<file path="src/rtl/counter_sweep_ctrl.sv">
// Purpose: sweep program controller for an external free-running up/down counter (lo->hi->lo, N times).
// Latency: counter control outputs are combinational; busy/done/cfg_err/sweep_cnt are registered (1 cycle).
// Backpressure: none; start is only accepted in IDLE, and abort preempts any running program.
module counter_sweep_ctrl #(
    parameter int WIDTH = 4,
    parameter int CW    = 4
) (
    input  logic             i_clock,
    input  logic             i_rst_n,
    input  logic             i_start,
    input  logic             i_abort,
    input  logic [WIDTH-1:0] i_cfg_lo,
    input  logic [WIDTH-1:0] i_cfg_hi,
    input  logic [CW-1:0]    i_cfg_sweeps,
    input  logic [WIDTH-1:0] i_cnt_dout,
    output logic             o_cnt_load,
    output logic             o_cnt_mode,
    output logic [WIDTH-1:0] o_cnt_din,
    output logic             o_busy,
    output logic             o_done,
    output logic             o_cfg_err,
    output logic [CW-1:0]    o_sweep_cnt
);

    typedef enum logic [2:0] {
        S_IDLE = 3'd0,
        S_LOAD = 3'd1,
        S_UP   = 3'd2,
        S_DOWN = 3'd3,
        S_DONE = 3'd4
    } state_t;

    state_t           r_state;
    state_t           w_next;

    // Latched program configuration and the value the counter is frozen at while idle.
    logic [WIDTH-1:0] r_lo;
    logic [WIDTH-1:0] r_hi;
    logic [CW-1:0]    r_sweeps;
    logic [WIDTH-1:0] r_park;

    logic [CW-1:0]    r_sweep_cnt;
    logic             r_busy;
    logic             r_done;
    logic             r_cfg_err;

    logic             w_cfg_ok;
    logic             w_at_lo;
    logic             w_at_hi;
    logic             w_running;
    logic             w_abort;
    logic [CW-1:0]    w_sweep_inc;
    logic             w_last;
    logic             w_accept;
    logic             w_reject;
    logic             w_sweep_step;
    logic             w_cnt_load;
    logic             w_cnt_mode;
    logic [WIDTH-1:0] w_cnt_din;

    assign w_cfg_ok    = (i_cfg_lo < i_cfg_hi);
    assign w_at_lo     = (i_cnt_dout == r_lo);
    assign w_at_hi     = (i_cnt_dout == r_hi);
    assign w_running   = (r_state == S_LOAD) || (r_state == S_UP) || (r_state == S_DOWN);
    assign w_abort     = i_abort && w_running;
    // Saturating increment: the completed-sweep count never wraps back to zero.
    assign w_sweep_inc = (r_sweep_cnt == {CW{1'b1}}) ? r_sweep_cnt : (r_sweep_cnt + CW'(1));
    // Latched sweep count is never zero, so the saturated count always reaches it.
    assign w_last      = (w_sweep_inc >= r_sweeps);

    // Next-state and counter-control decode; abort overrides every transition.
    always_comb begin
        w_next       = r_state;
        w_cnt_load   = 1'b1;
        w_cnt_mode   = 1'b0;
        w_cnt_din    = r_park;
        w_accept     = 1'b0;
        w_reject     = 1'b0;
        w_sweep_step = 1'b0;
        case (r_state)
            S_IDLE: begin
                // Holding load high with the park value freezes the counter.
                w_cnt_load = 1'b1;
                w_cnt_din  = r_park;
                if (i_start && !i_abort) begin
                    if (w_cfg_ok) begin
                        w_accept = 1'b1;
                        w_next   = S_LOAD;
                    end else begin
                        w_reject = 1'b1;
                    end
                end
            end
            S_LOAD: begin
                w_cnt_load = 1'b1;
                w_cnt_din  = r_lo;
                w_cnt_mode = 1'b1;
                w_next     = S_UP;
            end
            S_UP: begin
                // Turning the direction at hi avoids repeating the ceiling value.
                w_cnt_load = 1'b0;
                w_cnt_mode = !w_at_hi;
                if (w_at_hi) begin
                    w_next = S_DOWN;
                end
            end
            S_DOWN: begin
                w_cnt_load = 1'b0;
                w_cnt_mode = w_at_lo && !w_last;
                if (w_at_lo) begin
                    w_sweep_step = 1'b1;
                    w_next       = w_last ? S_DONE : S_UP;
                end
            end
            S_DONE: begin
                w_cnt_load = 1'b1;
                w_cnt_din  = r_lo;
                w_next     = S_IDLE;
            end
            default: begin
                w_next = S_IDLE;
            end
        endcase
        if (w_abort) begin
            // Reload the counter with its own value so it stops where it is.
            w_cnt_load   = 1'b1;
            w_cnt_din    = i_cnt_dout;
            w_cnt_mode   = 1'b0;
            w_next       = S_IDLE;
            w_sweep_step = 1'b0;
        end
    end

    assign o_cnt_load = w_cnt_load;
    assign o_cnt_mode = w_cnt_mode;
    assign o_cnt_din  = w_cnt_din;

    // State register.
    always_ff @(posedge i_clock or negedge i_rst_n) begin
        if (!i_rst_n) begin
            r_state <= S_IDLE;
        end else begin
            r_state <= w_next;
        end
    end

    // Configuration latch on an accepted start.
    always_ff @(posedge i_clock or negedge i_rst_n) begin
        if (!i_rst_n) begin
            r_lo     <= '0;
            r_hi     <= '0;
            r_sweeps <= '0;
        end else if (w_accept) begin
            r_lo     <= i_cfg_lo;
            r_hi     <= i_cfg_hi;
            r_sweeps <= (i_cfg_sweeps == '0) ? CW'(1) : i_cfg_sweeps;
        end
    end

    // Park value: where the counter sits while idle (abort point or sweep floor).
    always_ff @(posedge i_clock or negedge i_rst_n) begin
        if (!i_rst_n) begin
            r_park <= '0;
        end else if (w_abort) begin
            r_park <= i_cnt_dout;
        end else if (r_state == S_DONE) begin
            r_park <= r_lo;
        end
    end

    // Completed-sweep counter, cleared when a new program is accepted.
    always_ff @(posedge i_clock or negedge i_rst_n) begin
        if (!i_rst_n) begin
            r_sweep_cnt <= '0;
        end else if (w_accept) begin
            r_sweep_cnt <= '0;
        end else if (w_sweep_step) begin
            r_sweep_cnt <= w_sweep_inc;
        end
    end

    // Registered status flags, decoded from the state being entered.
    always_ff @(posedge i_clock or negedge i_rst_n) begin
        if (!i_rst_n) begin
            r_busy    <= 1'b0;
            r_done    <= 1'b0;
            r_cfg_err <= 1'b0;
        end else begin
            r_busy    <= (w_next == S_LOAD) || (w_next == S_UP) || (w_next == S_DOWN);
            r_done    <= (w_next == S_DONE);
            r_cfg_err <= w_reject;
        end
    end

    assign o_busy      = r_busy;
    assign o_done      = r_done;
    assign o_cfg_err   = r_cfg_err;
    assign o_sweep_cnt = r_sweep_cnt;

endmodule

</file>
<file path="config.mk">
export PLATFORM = ihp-sg13g2
export DESIGN_NAME = counter_sweep_ctrl
export DESIGN_NICKNAME = d
export VERILOG_FILES = /design/src/rtl/counter_sweep_ctrl.sv
export SDC_FILE = /design/constraint.sdc
export NUM_CORES = 1
export LEC_CHECK = 0
export BUFFER_PORTS_ARGS = -buffer_cell sg13g2_buf_2
export CORE_MARGIN = 25
export CORE_UTILIZATION = 35
export CTS_CLUSTER_DIAMETER = 200
export CTS_CLUSTER_SIZE = 8
export DETAILED_ROUTE_END_ITERATION = 8
export GPL_ROUTABILITY_DRIVEN = 1
export GPL_TIMING_DRIVEN = 0
export HOLD_SLACK_MARGIN = 0.05
export SLEW_MARGIN = 30
export SYNTH_ARGS = -nofsm -noshare
export SYNTH_HDL_FRONTEND = slang
export SYNTH_SLANG_ARGS = --single-unit
</file>
<file path="constraint.sdc">
create_clock -name i_clock -period 1.1 [get_ports i_clock]
set_input_delay 0.165 -clock i_clock [delete_from_list [all_inputs] [get_ports i_clock]]
set_output_delay 0.165 -clock i_clock [all_outputs]
set_load 0.02 [all_outputs]
</file>
### Word level (Yosys, flattened, before mapping)

Cells that the tools add are included.

* magnitude comparators: 2
* add/sub/neg operators: 1
* equal/unequal tests: 11
* reductions and logical operators: 16
* muxes and demuxes: 28

Operator list (count)
* $mux W4: 8
* $mux W3: 6
* $eq A3 B2 Y1 const B: 4
* $mux W1: 12
* $pmux W3 S4: 1
* $eq A4 B4 Y1: 2
* $eq A3 B1 Y1 const B: 2
* $eq A3 B3 Y1 const B: 2
* $add A4 B1 Y4 const B: 1
* $eq A4 B4 Y1 const B: 1
* $ge A4 B4 Y1: 1
* $logic_not A4 Y1: 1
* $logic_or A1 B1 Y1: 4
* $lt A4 B4 Y1: 1
* $reduce_bool A2 Y1: 2
* $reduce_or A2 Y1: 2
* $logic_and A1 B1 Y1: 3
* $logic_not A1 Y1: 3
* $logic_not A3 Y1: 1
* $pmux W1 S3: 1

* register bits: 26
* bits of input ports: 20
* word-level logic and storage cells: 67

### Logic depth before layout (Yosys ltp)

Gate-level depths: netlist (run 1).

* depth after elaboration: 10
* gate-level depth with buffers: 7
* depth with buffers taken out: 6

### Worst setup path before layout (run 1)

No wires, ideal clock.

* path type: reg2out
* from: register, netlist name o_done
* to: output port o_cnt_mode
* buffers on the path: 1
* cell stages (with the launch flop): 8
* setup slack: -0.076 ns
* arrival time: 1.011 ns
* path through: dfrbpq_1 > nor2_2 > and3_1 > nand3b_1 > a221oi_1 > buf_4 > nor2b_1 > and2_1

RTL lines
* end, declared: RTL line 17 `output logic o_cnt_mode,`

### Worst setup path after layout (run 1)

* from: register r_state[0]
* to: output port o_cnt_mode

* word-level cells in the longest chain between the ends: 5
* elaborated cells on any way between the ends: 8
* those cells by class: eq/ne (3); mux (2); reduce/logical (3)

Ends and longest elaborated chain
* start, declared: RTL line 33 `state_t r_state;`
* start signal, assigned: RTL line 144 `r_state <= w_next;`
* $eq A3 B1 Y1 or $eq A3 B2 Y1 (tied branches): RTL line 64, 80
* $logic_or A1 B1 Y1 (2 in a row): RTL line 64 `assign w_running = (r_state == S_LOAD) || (r_state == S_UP) || (r_state == S_DOWN);`
* $logic_and A1 B1 Y1: RTL line 65 `assign w_abort = i_abort && w_running;`
* $mux W1 *: RTL line 125 `if (w_abort) begin`

Mark *: on every way between the ends. The rest lies on a longest branch, timed or not.

==> metrics.yaml, run 1 <==
taps: 0
wl_um: 5200
arrival_ns: 1.25
crit_fanout: 2
cts_num_sinks: 25
setup_viol: 18
grt_pass1_wl_um: 8020
hold_path.class: "primary input to flip-flop"
outcome: "finished with violations"
ys_seq_elements: 25
slew_headroom: 0.908
antenna_left: 0
ys_types: 29
drtIter0Drc: 50
placed_cell_area_mm2: 0.00301
period_needed_ns: 1.42
hold_buffers: 0
place_congestion: 0.489
netlist_area_mm2: 0.00266
die_h_um: 137
worstMarginPinSlew_ns: 0.231
grt_pass1_vias: 1286
cts_tree: "done"
cts.clk_slew.worst_paths_ns: 0.05
synth_mux_area_frac: 0.130
cap_violations: 0
slowest_delay_ns: 0.19
rsz0062_at_grt: "true"
core_region_area_mm2: 0.00719
cts-root-buf: "buf_4"
htree_levels: 2
viasPerCell: 5.57
synth-simple-area-share: 0.251
port_buffers: 32
clock_latency_ns: 0.20
power_leakage_nw: 257
synth-compound-area-share: 0.0790
max_freq_mhz: 704
synthXorXnorAreaFrac: 0.0491
initial_core_util: 0.370
start_kind: "flip-flop"
rows: 22
powerDensity_mw_per_mm2: 782
wl_per_cell_um: 23.4
remaining_drc_errors: 0
drive_gt1_frac: 0.279
yosysSeqAreaShare: 0.460
synth_comb_area_leader: "simple AND/OR/NAND/NOR gates"
critPathKind: "flip-flop to primary output"
gr-total-overflow: 0
final_area_mm2: 0.00341
fin_hold_ws_ns: 0.135
grtUsageTotal: 0.0377
ios: 33
crit_slowest_cell: "dfrbpq_2"
num_vias: 1237
crit_family: "simple AND/OR/NAND/NOR gates"
die_w_um: 137
slew_violations: 0
grt_max_degree: 9
max-clock-path-buffers: 2
worst_slack_ns: -0.320
area_growth_pct: 28.2
ir_drop_mv: 3.16
nNetsFinal: 241
crit_buf_inv: 3
grt_antenna_before_repair: 0
drv_fanout: 0
die_area_mm2: 0.0188
cts_buffers: 5
worstSetupEndpointType: "primary output"
skew_ns: 0.00595
syn_avg_cell_area_um2: 16.8
dpl.hpwl_um: 4070
violations: "negative setup slack"
worstPathCellList: "nor2_2 > and3_1 > nand3b_1 > a221oi_1 > buf_4 > buf_16 > nor2b_2 > and2_2 > buf_8"
syn-num-nets: 178
antennaDiodeCount: 0
yosysWarnings: 1
drtPass1Iterations: 4
synthCells: 158
period_share: 1.29
required_ns: 0.94
finalHoldViolCount: 0
## flip-flops by register name (all words and copies together) (netlist names), 2 cells and up
signal / cells
o_sweep_cnt: 4
r_hi: 4
r_lo: 4
r_park: 4
r_sweeps: 4
r_state: 2
## cell usage in the layout (no fill, tap or decap), types with 3 or more instances in the layout
cell	Yosys	final
dfrbpq_1	25	22
buf_1	0	18
dfrbpq_2	0	3
and3_1	4	3
xor2_1	4	4
a21oi_1	6	6
inv_1	11	14
nand2_1	17	16
nand4_1	4	4
nor2_1	12	9
buf_4	1	6
o21ai_1	5	5
nand2b_1	9	9
buf_8	0	6
a22oi_1	5	5
nor2b_1	4	3
a221oi_1	3	3
mux2_1	19	19
buf_2	1	31
nor3_1	6	6
nor2_2	2	5
xnor2_1	5	5
## final timing paths
check / start / to / slack (ns) / cells after the start
hold reg to reg: r_park[1] / r_park[1] / 0.29 / 2
setup / recovery: r_state[0] / o_cnt_mode / -0.32 / 9
max in group asynchronous: i_rst_n / r_lo[0] / 0.46 / 3
hold / removal: i_cfg_sweeps[3] / r_sweeps[3] / 0.14 / 3
setup reg to reg: r_state[0] / r_sweeps[1] / -0.22 / 9
min in group asynchronous: i_rst_n / r_state[1] / 0.30 / 2
## worst reg2reg max path: cells and delay by family, from the launching register on
kind | cells | stage delay (ns)
multiplexers | 1 | 0.15
AND/OR/NAND/NOR | 3 | 0.28
AO/OA/AOI/OAI | 1 | 0.14
buffers and inverters | 4 | 0.43
flip-flops | 1 | 0.19
## layout make-up
cell class | instances | area, um^2
Fill cell | 424 | 3770
Multi-Input combinational cell | 120 | 1370
Sequential cell | 25 | 1230
Timing Repair Buffer | 57 | 644
Clock buffer | 5 | 72.6
Inverter | 11 | 59.9
Clock inverter | 3 | 16.3
Buffer | 1 | 14.5
## cell usage after synthesis
library cell	number	area [um^2]
nand2b_2	1	14.5
nand2_2	1	10.9
or3_1	1	12.7
nand2b_1	9	81.6
nor2b_1	4	36.3
nor4_2	1	21.8
buf_4	1	14.5
dfrbpq_1	25	1220
nand2_1	17	123
nand4_1	4	43.5
a21oi_1	6	54.4
inv_1	11	59.9
xnor2_1	5	72.6
nor2_2	2	21.8
a221oi_1	3	43.5
or2_1	2	18.1
nor3_1	6	54.4
nor3_2	2	32.7
a22oi_1	5	54.2
and3_1	4	50.8
buf_2	1	9.07
a21o_1	1	12.7
xor2_1	4	58.1
and2_1	3	27.2
nand3_1	2	18.1
mux2_1	19	345
o21ai_1	5	45.4
nand3b_1	1	12.7
nor2_1	12	87.1
## metrics by stage
step | instances | TNS, ns | util | setup WS (ns) | total power, mW
finish | 222 | -3.18 | 0.475 | -0.320 | 2.67
global route | 222 | -4.88 | 0.475 | -0.413 | 2.79
CTS | 221 | -4.59 | 0.464 | -0.322 | 2.65
detailed placement | 197 | -4.36 | 0.419 | -0.459 | 2.25
global placement | 190 | -1.69 | 0.412 | -0.217 | 2.24
floorplan | 158 | 0 | - | 0.00844 | 2.06
## power breakdown
group          total, mW  switching (mW)  internal [mW]
Sequential          1.64           0.110           1.53
Clock              0.368           0.192          0.176
Combinational      0.661           0.277          0.384
Total               2.67           0.579           2.09
## per-layer routing
| layer | part of all wire | global-route usage | wire [um] | up-vias |
|---|---|---|---|---|
| Metal1 | - | - | - | 694 |
| Metal2 | 0.56 | 0.0980 | 2920 | 531 |
| Metal3 | 0.43 | 0.0575 | 2240 | 12 |
| Metal4 | 0.0087 | 0 | 45 | 0 |
| Metal5 | 0 | 0 | 0 | - |
## logic make-up (layout without fill, tap and decap cells)
logic type / count (synthesis) / after routing
xor gates and xnor gates: 9 / 9
and+or+nand+nor: 72 / 72
DFF: 25 / 25
muxes: 19 / 19
buffers and inverters: 13 / 77
AOI/OAI and AO/OA: 20 / 20
## what timing repair did
item                       in CTS  in global routing
setup endpoints to repair      22                 24
gates resized for setup        18                  9
setup buffers                  26                  6
pin swaps                       7                  5
(Power assumes the default switching activity.)
==> run 2, diff against run 1 <==
--- a/config.mk
+++ b/config.mk
@@ -14,6 +14,7 @@
 export GPL_ROUTABILITY_DRIVEN = 1
 export GPL_TIMING_DRIVEN = 0
 export HOLD_SLACK_MARGIN = 0.05
+export MAX_ROUTING_LAYER = Metal4
 export SLEW_MARGIN = 30
 export SYNTH_ARGS = -nofsm -noshare
 export SYNTH_HDL_FRONTEND = slang
==> run 2 against run 1 <==
The run still ends with negative setup slack unresolved. Total power barely moved. Sequential share of layout area did not move. Flip-flop and latch count did not move. First-iteration DRC count is 12% lower. Final cell count did not move. Non-clock buffer count is the same. Register-to-register slack is essentially flat. Clock power hardly changed. Worst hold slack got worse by 0.0028 ns. Via count is 0.57% higher. Final area stayed put. Count of clock-buffer cells in the layout did not move. Critical path type unchanged. Critical endpoint unchanged. Largest cell class unchanged.
==> metrics.yaml, run 2 (synthesis gave the netlist of run 1 again) <==
outcome: "finished with violations"
violations: "negative setup slack"
grt_pass1_vias: 1294  # +0.62%
wl_per_cell_um: 23.5  # +0.46%
grtUsagemetal3: 0.0574  # -0.000183
power_leakage_nw: 257  # unchanged
cts_num_sinks: 25  # unchanged
area_growth_pct: 28.2  # unchanged
fillers: 424  # unchanged
setup_viol: 18  # unchanged
switchingPower_mw: 0.579  # about the same
die_h_um: 137  # unchanged
power_frac_clock: 0.139  # about the same
final_area_mm2: 0.00341  # unchanged
max_freq_mhz: 703  # -0.18%
grt_pass1_wl_um: 8020  # unchanged
arrival_ns: 1.26  # about the same
ir_drop_mv: 3.16  # about the same
cts_tree: "done"
fin_hold_ws_ns: 0.133  # -0.00276 ns
rrSetupSlack_ns: -0.22  # about the same
metal3_length_um: 2210  # -1.3%
required_ns: 0.94  # about the same
nNetsFinal: 241  # unchanged
gr-usage-metal4: 0  # unchanged
crit_family: "simple AND/OR/NAND/NOR gates"
ios: 33  # unchanged
place_congestion: 0.602  # +23%
placed_cell_area_mm2: 0.00301  # unchanged
drv_fanout: 0  # unchanged
final_common_cell: "buf_2"
num_vias: 1244  # +0.57%
cts_buffers: 5  # unchanged
crit_fanout: 2  # unchanged
dr_wl_metal4_um: 28  # -38%
slowest_delay_ns: 0.19  # about the same
antenna_left: 0  # unchanged
die_w_um: 137  # unchanged
hold_depth: 3  # unchanged
drtPass1Iterations: 4  # unchanged
antennaDiodeCount: 0  # unchanged
port_buffers: 32  # unchanged
rows: 22  # unchanged
skew_ns: 0.00580  # -0.000153 ns
drtIter0Drc: 44  # -12%
cts.clk_slew.worst_paths_ns: 0.05  # about the same
powerDensity_mw_per_mm2: 782  # about the same
clock_latency_ns: 0.20  # about the same
viasPerCell: 5.60  # +0.57%
min_to: "r_sweeps[3]"
worstRegToRegCells: 9  # unchanged
multi_input_area_mm2: 0.00137  # unchanged
crit_slowest_cell: "dfrbpq_2"
max-clock-path-buffers: 2  # unchanged
remaining_drc_errors: 0  # unchanged
grtUsageTotal: 0.0523  # +0.0145
cts-root-buf: "buf_4"
p_seq_frac: 0.614  # about the same
finalHoldViolCount: 0  # unchanged
worstPathCellList: "nor2_2 > and3_1 > nand3b_1 > a221oi_1 > buf_4 > buf_16 > nor2b_2 > and2_2 > buf_8"
wl_um: 5220  # +0.46%
slew_headroom: 0.906  # -0.00193
sw_frac_of_total: 0.217  # about the same
wl_metal2_um: 2990  # +2.4%
worst_slack_ns: -0.322  # -0.00251 ns
grt_antenna_before_repair: 0  # unchanged
use_metal2: 0.0980  # unchanged
p_comb_frac: 0.247  # about the same
grt_max_degree: 9  # unchanged
worstMarginPinSlew_ns: 0.236  # +0.00483 ns
core_region_area_mm2: 0.00719  # unchanged
most-common-layout-cells: "buf_2 (31), dfrbpq_1 (22), mux2_1 (19)"
period_share: 1.29  # +0.00229
period_needed_ns: 1.42  # +0.00251 ns
taps: 0  # unchanged
crit_buf_inv: 3  # unchanged
r2r_start: "r_state[0]"
total_power_mw: 2.67  # about the same
r2r_end: "r_lo[0]"
drive_gt1_frac: 0.279  # unchanged
slew_violations: 0  # unchanged
die_area_mm2: 0.0188  # unchanged
seqCellArea_mm2: 0.00123  # unchanged
dpl.hpwl_um: 4070  # unchanged
critPathKind: "flip-flop to primary output"
rsz0062_at_grt: "true"
hold_buffers: 0  # unchanged
p_int_mw: 2.09  # about the same
grt_busiest_layer: "Metal2"
initial_core_util: 0.370  # unchanged
cap_violations: 0  # unchanged
start_kind: "flip-flop"
hold_path.class: "primary input to flip-flop"
hold_start: "i_cfg_sweeps[3]"
worstSetupEndpointType: "primary output"
htree_levels: 2  # unchanged
gr-total-overflow: 0  # unchanged
run 2: cell counts in the layout (fill, tap and decap cells not counted):
Identical to the previous run, type by type.
run 2: stage by stage:
step | setup TNS [ns] | setup WS, ns | instances | utilization
2_1_floorplan | 0 | 0.00844 | 158 | -
3_3_place_gp | -1.69 | -0.217 | 190 | 0.412
3_5_place_dp | -4.36 | -0.459 | 197 | 0.419
4_1_cts | -4.59 | -0.322 | 221 | 0.464
5_1_grt | -4.88 | -0.414 | 222 | 0.475
6_report | -3.25 | -0.322 | 222 | 0.475
run 2: tightest hold or removal path, delay by kind of cell:
kind	cells	cell delay, ns
buffers and inverters	1	0.07
and+or+nand+nor	1	0.03
AOI/OAI and AO/OA	1	0.03
run 2: area by class of cell:
type,instances,share of cell area
inverters,11,0.0176
clock inverters,3,0.00479
repair buffers,57,0.189
flip-flops and latches,25,0.361
multi-input cells,120,0.403
clock buffers,5,0.0213
plain buffers,1,0.00426
run 2: worst max-delay path by stage:
| stage | cells after the start | slack (ns) | from | to |
|---|---|---|---|---|
| floorplan | 7 | 0.008 | o_done | o_cnt_mode |
| global placement | 8 | -0.22 | r_state[1] | o_cnt_mode |
| detailed placement | 10 | -0.46 | i_cfg_lo[0] | o_cnt_mode |
| CTS | 9 | -0.32 | r_state[1] | o_cnt_mode |
| global route | 9 | -0.41 | r_state[0] | o_cnt_mode |
| finish | 9 | -0.32 | r_state[0] | o_cnt_mode |
run 2: timing repair:
| action | in CTS | in global routing |
|---|---|---|
| cloned | 0 | 0 |
| setup buffers | 26 | 6 |
| pin swaps | 7 | 5 |
| gates resized for setup | 18 | 9 |
| setup endpoints to repair | 22 | 24 |
run 2: power by group through the flow:
stage | clock [mW] | sequential, mW | combinational (mW)
global route | 0.405 | 1.66 | 0.724
global placement | 0 | 1.66 | 0.581
CTS | 0.375 | 1.64 | 0.630
floorplan | 0 | 1.63 | 0.428
detailed placement | 0 | 1.66 | 0.590
finish | 0.370 | 1.64 | 0.660
run 2: per-layer routing:
layer / vias to the layer above / share of wire
Metal5: - / 0
Metal4: 0 / 0.0054
Metal3: 9 / 0.42
Metal2: 544 / 0.57
Metal1: 691 / -
==> run 3, diff against run 2 <==
--- a/config.mk
+++ b/config.mk
@@ -7,7 +7,7 @@
 export LEC_CHECK = 0
 export BUFFER_PORTS_ARGS = -buffer_cell sg13g2_buf_2
 export CORE_MARGIN = 25
-export CORE_UTILIZATION = 35
+export CORE_UTILIZATION = 30
 export CTS_CLUSTER_DIAMETER = 200
 export CTS_CLUSTER_SIZE = 8
 export DETAILED_ROUTE_END_ITERATION = 8
==> run 3 against run 2 <==
The flow still finishes with violations (negative setup slack). Sequential power hardly changed. Flip-flop and latch count stayed put. Maximum frequency fell by 0.53%. Die area is 10% higher. Clock skew fell by 0.0017 ns. Worst hold slack better by 0.019 ns. Combinational power up 4.2%. Critical path depth stayed put. Register-to-register slack got worse by 0.04 ns. Routed wire length is 7.5% higher. Final cell count rose by 4.1%. Total power up 1.7%. Highest routed layer unchanged.
==> metrics.yaml, run 3 (synthesis gave the netlist of run 1 again) <==
outcome: "finished with violations"
violations: "negative setup slack"
worstMarginPinSlew_ns: 0.232  # -0.00338 ns
switchingPower_mw: 0.610  # +5.4%
port_buffers: 32  # unchanged
antennaDiodeCount: 0  # unchanged
die_area_mm2: 0.0208  # +10%
wl_um: 5620  # +7.5%
start_kind: "flip-flop"
grt_antenna_before_repair: 0  # unchanged
nNetsFinal: 250  # +3.7%
viasPerCell: 5.60  # -0.11%
slew_violations: 0  # unchanged
slew_headroom: 0.907  # +0.00135
power_frac_clock: 0.138  # about the same
max-clock-path-buffers: 2  # unchanged
drv_fanout: 0  # unchanged
critPathKind: "flip-flop to primary output"
cts_num_sinks: 25  # unchanged
drive_gt1_frac: 0.316  # +0.0367
htree_levels: 2  # unchanged
wl_per_cell_um: 24.3  # +3.3%
remaining_drc_errors: 0  # unchanged
rows: 24  # +9.1%
required_ns: 0.94  # about the same
sw_frac_of_total: 0.225  # +0.00785
gr-usage-metal4: 0.00129  # +0.00129
num_vias: 1293  # +3.9%
max_freq_mhz: 699  # -0.53%
setup_viol: 22  # +4
drtPass1Iterations: 4  # unchanged
use_metal2: 0.0965  # -0.00151
p_seq_frac: 0.609  # -0.005
power_leakage_nw: 332  # +29%
grt_pass1_wl_um: 8600  # +7.2%
powerDensity_mw_per_mm2: 758  # -3.0%
initial_core_util: 0.313  # -0.0570
fin_util: 0.421  # -0.0536
worstSetupEndpointType: "primary output"
gr-total-overflow: 0  # unchanged
most-common-layout-cells: "buf_2 (33), buf_1 (22), mux2_1 (19), dfrbpq_1 (19), nand2_1 (17)"
grt_pass1_vias: 1301  # +0.54%
die_h_um: 144  # +5.1%
cts-root-buf: "buf_4"
grtUsagemetal3: 0.0519  # -0.00545
grt_max_degree: 9  # unchanged
p_int_mw: 2.10  # +0.65%
fin_hold_ws_ns: 0.151  # +0.0188 ns
total_power_mw: 2.71  # +1.7%
area_growth_pct: 34.4
hold_buffers: 0  # unchanged
cts.clk_slew.worst_paths_ns: 0.05  # about the same
clock_latency_ns: 0.19  # about the same
grt_busiest_layer: "Metal2"
p_comb_frac: 0.254  # +0.007
grtUsageTotal: 0.0501  # -0.00220
crit_fanout: 2  # unchanged
final_common_cell: "buf_2"
placed_cells: 197  # unchanged
cap_violations: 0  # unchanged
period_share: 1.30  # +0.00690
tns_ns: -3.99  # -0.739 ns
antenna_left: 0  # unchanged
ir_drop_mv: 6.61  # +110%
dpl.hpwl_um: 4300  # +5.4%
taps: 0  # unchanged
finalHoldViolCount: 0  # unchanged
worst_slack_ns: -0.330  # -0.00759 ns
ios: 33  # unchanged
core_region_area_mm2: 0.00849  # +18%
cts_tree: "done"
place_congestion: 0.584  # -2.9%
hold_path.class: "primary input to flip-flop"
skew_ns: 0.00409  # -0.00171 ns
rsz0062_at_grt: "true"
drtIter0Drc: 63  # +43%
period_needed_ns: 1.43  # +0.00759 ns
finalNonFillerCells: 231  # +4.1%
cts_buffers: 5  # unchanged
arrival_ns: 1.26  # about the same
die_w_um: 144  # +5.1%
-- run 3: changes by cell type in the layout (fill, tap and decap cells not counted), sizes merged --
cell and delta:
buf +9
-- run 3: worst max-delay path, stage by stage (launching register included) --
cell and delay, ns:
dfrbpq_2 0.20, nor2_2 0.07, and3_1 0.15, nand3b_1 0.08, a221oi_1 0.13, buf_4 0.16, buf_16 0.07, nor2b_2 0.03
and2_2 0.09, buf_8 0.08
-- run 3: power by group through the flow --
stage	Combinational [mW]	Clock, mW	Sequential (mW)
finish	0.688	0.373	1.65
global route	0.755	0.421	1.68
CTS	0.658	0.385	1.64
detailed placement	0.600	0	1.66
global placement	0.582	0	1.66
floorplan	0.428	0	1.63
-- run 3: layout make-up --
| type | count | area, um^2 |
|---|---|---|
| Sequential cell | 25 | 1240 |
| Inverter | 11 | 59.9 |
| Timing Repair Buffer | 66 | 784 |
| Clock buffer | 5 | 72.6 |
| Fill cell | 526 | 4920 |
| Multi-Input combinational cell | 120 | 1390 |
| Buffer | 1 | 14.5 |
| Clock inverter | 3 | 16.3 |
-- run 3: per-stage QoR --
step | setup slack (ns) | instance area (um^2)
5_1_grt | -0.442 | 3580
3_3_place_gp | -0.201 | 2960
4_1_cts | -0.336 | 3410
6_report | -0.330 | 3580
2_1_floorplan | 0.00844 | 2670
3_5_place_dp | -0.435 | 3010
-- run 3: layer usage --
metal	up-vias	routed length, um
Metal1	717	-
Metal2	553	3190
Metal3	23	2320
Metal4	0	105
Metal5	-	0
-- run 3: worst paths after layout --
path	startpoint	cells past startpoint	end	slack, ns
max	r_state[0]	9	o_cnt_mode	-0.33
min	i_cfg_sweeps[3]	3	r_sweeps[3]	0.15
max reg2reg	r_state[0]	10	r_hi[1]	-0.26
min reg2reg	r_park[1]	2	r_park[1]	0.29
max in group asynchronous	i_rst_n	3	r_hi[0]	0.44
min in group asynchronous	i_rst_n	2	r_state[1]	0.30
-- run 3: what timing repair did --
action,4_1_cts,5_1_grt
resized for setup,23,20
setup endpoints to repair,22,28
setup buffers,26,15
pin swaps,4,10
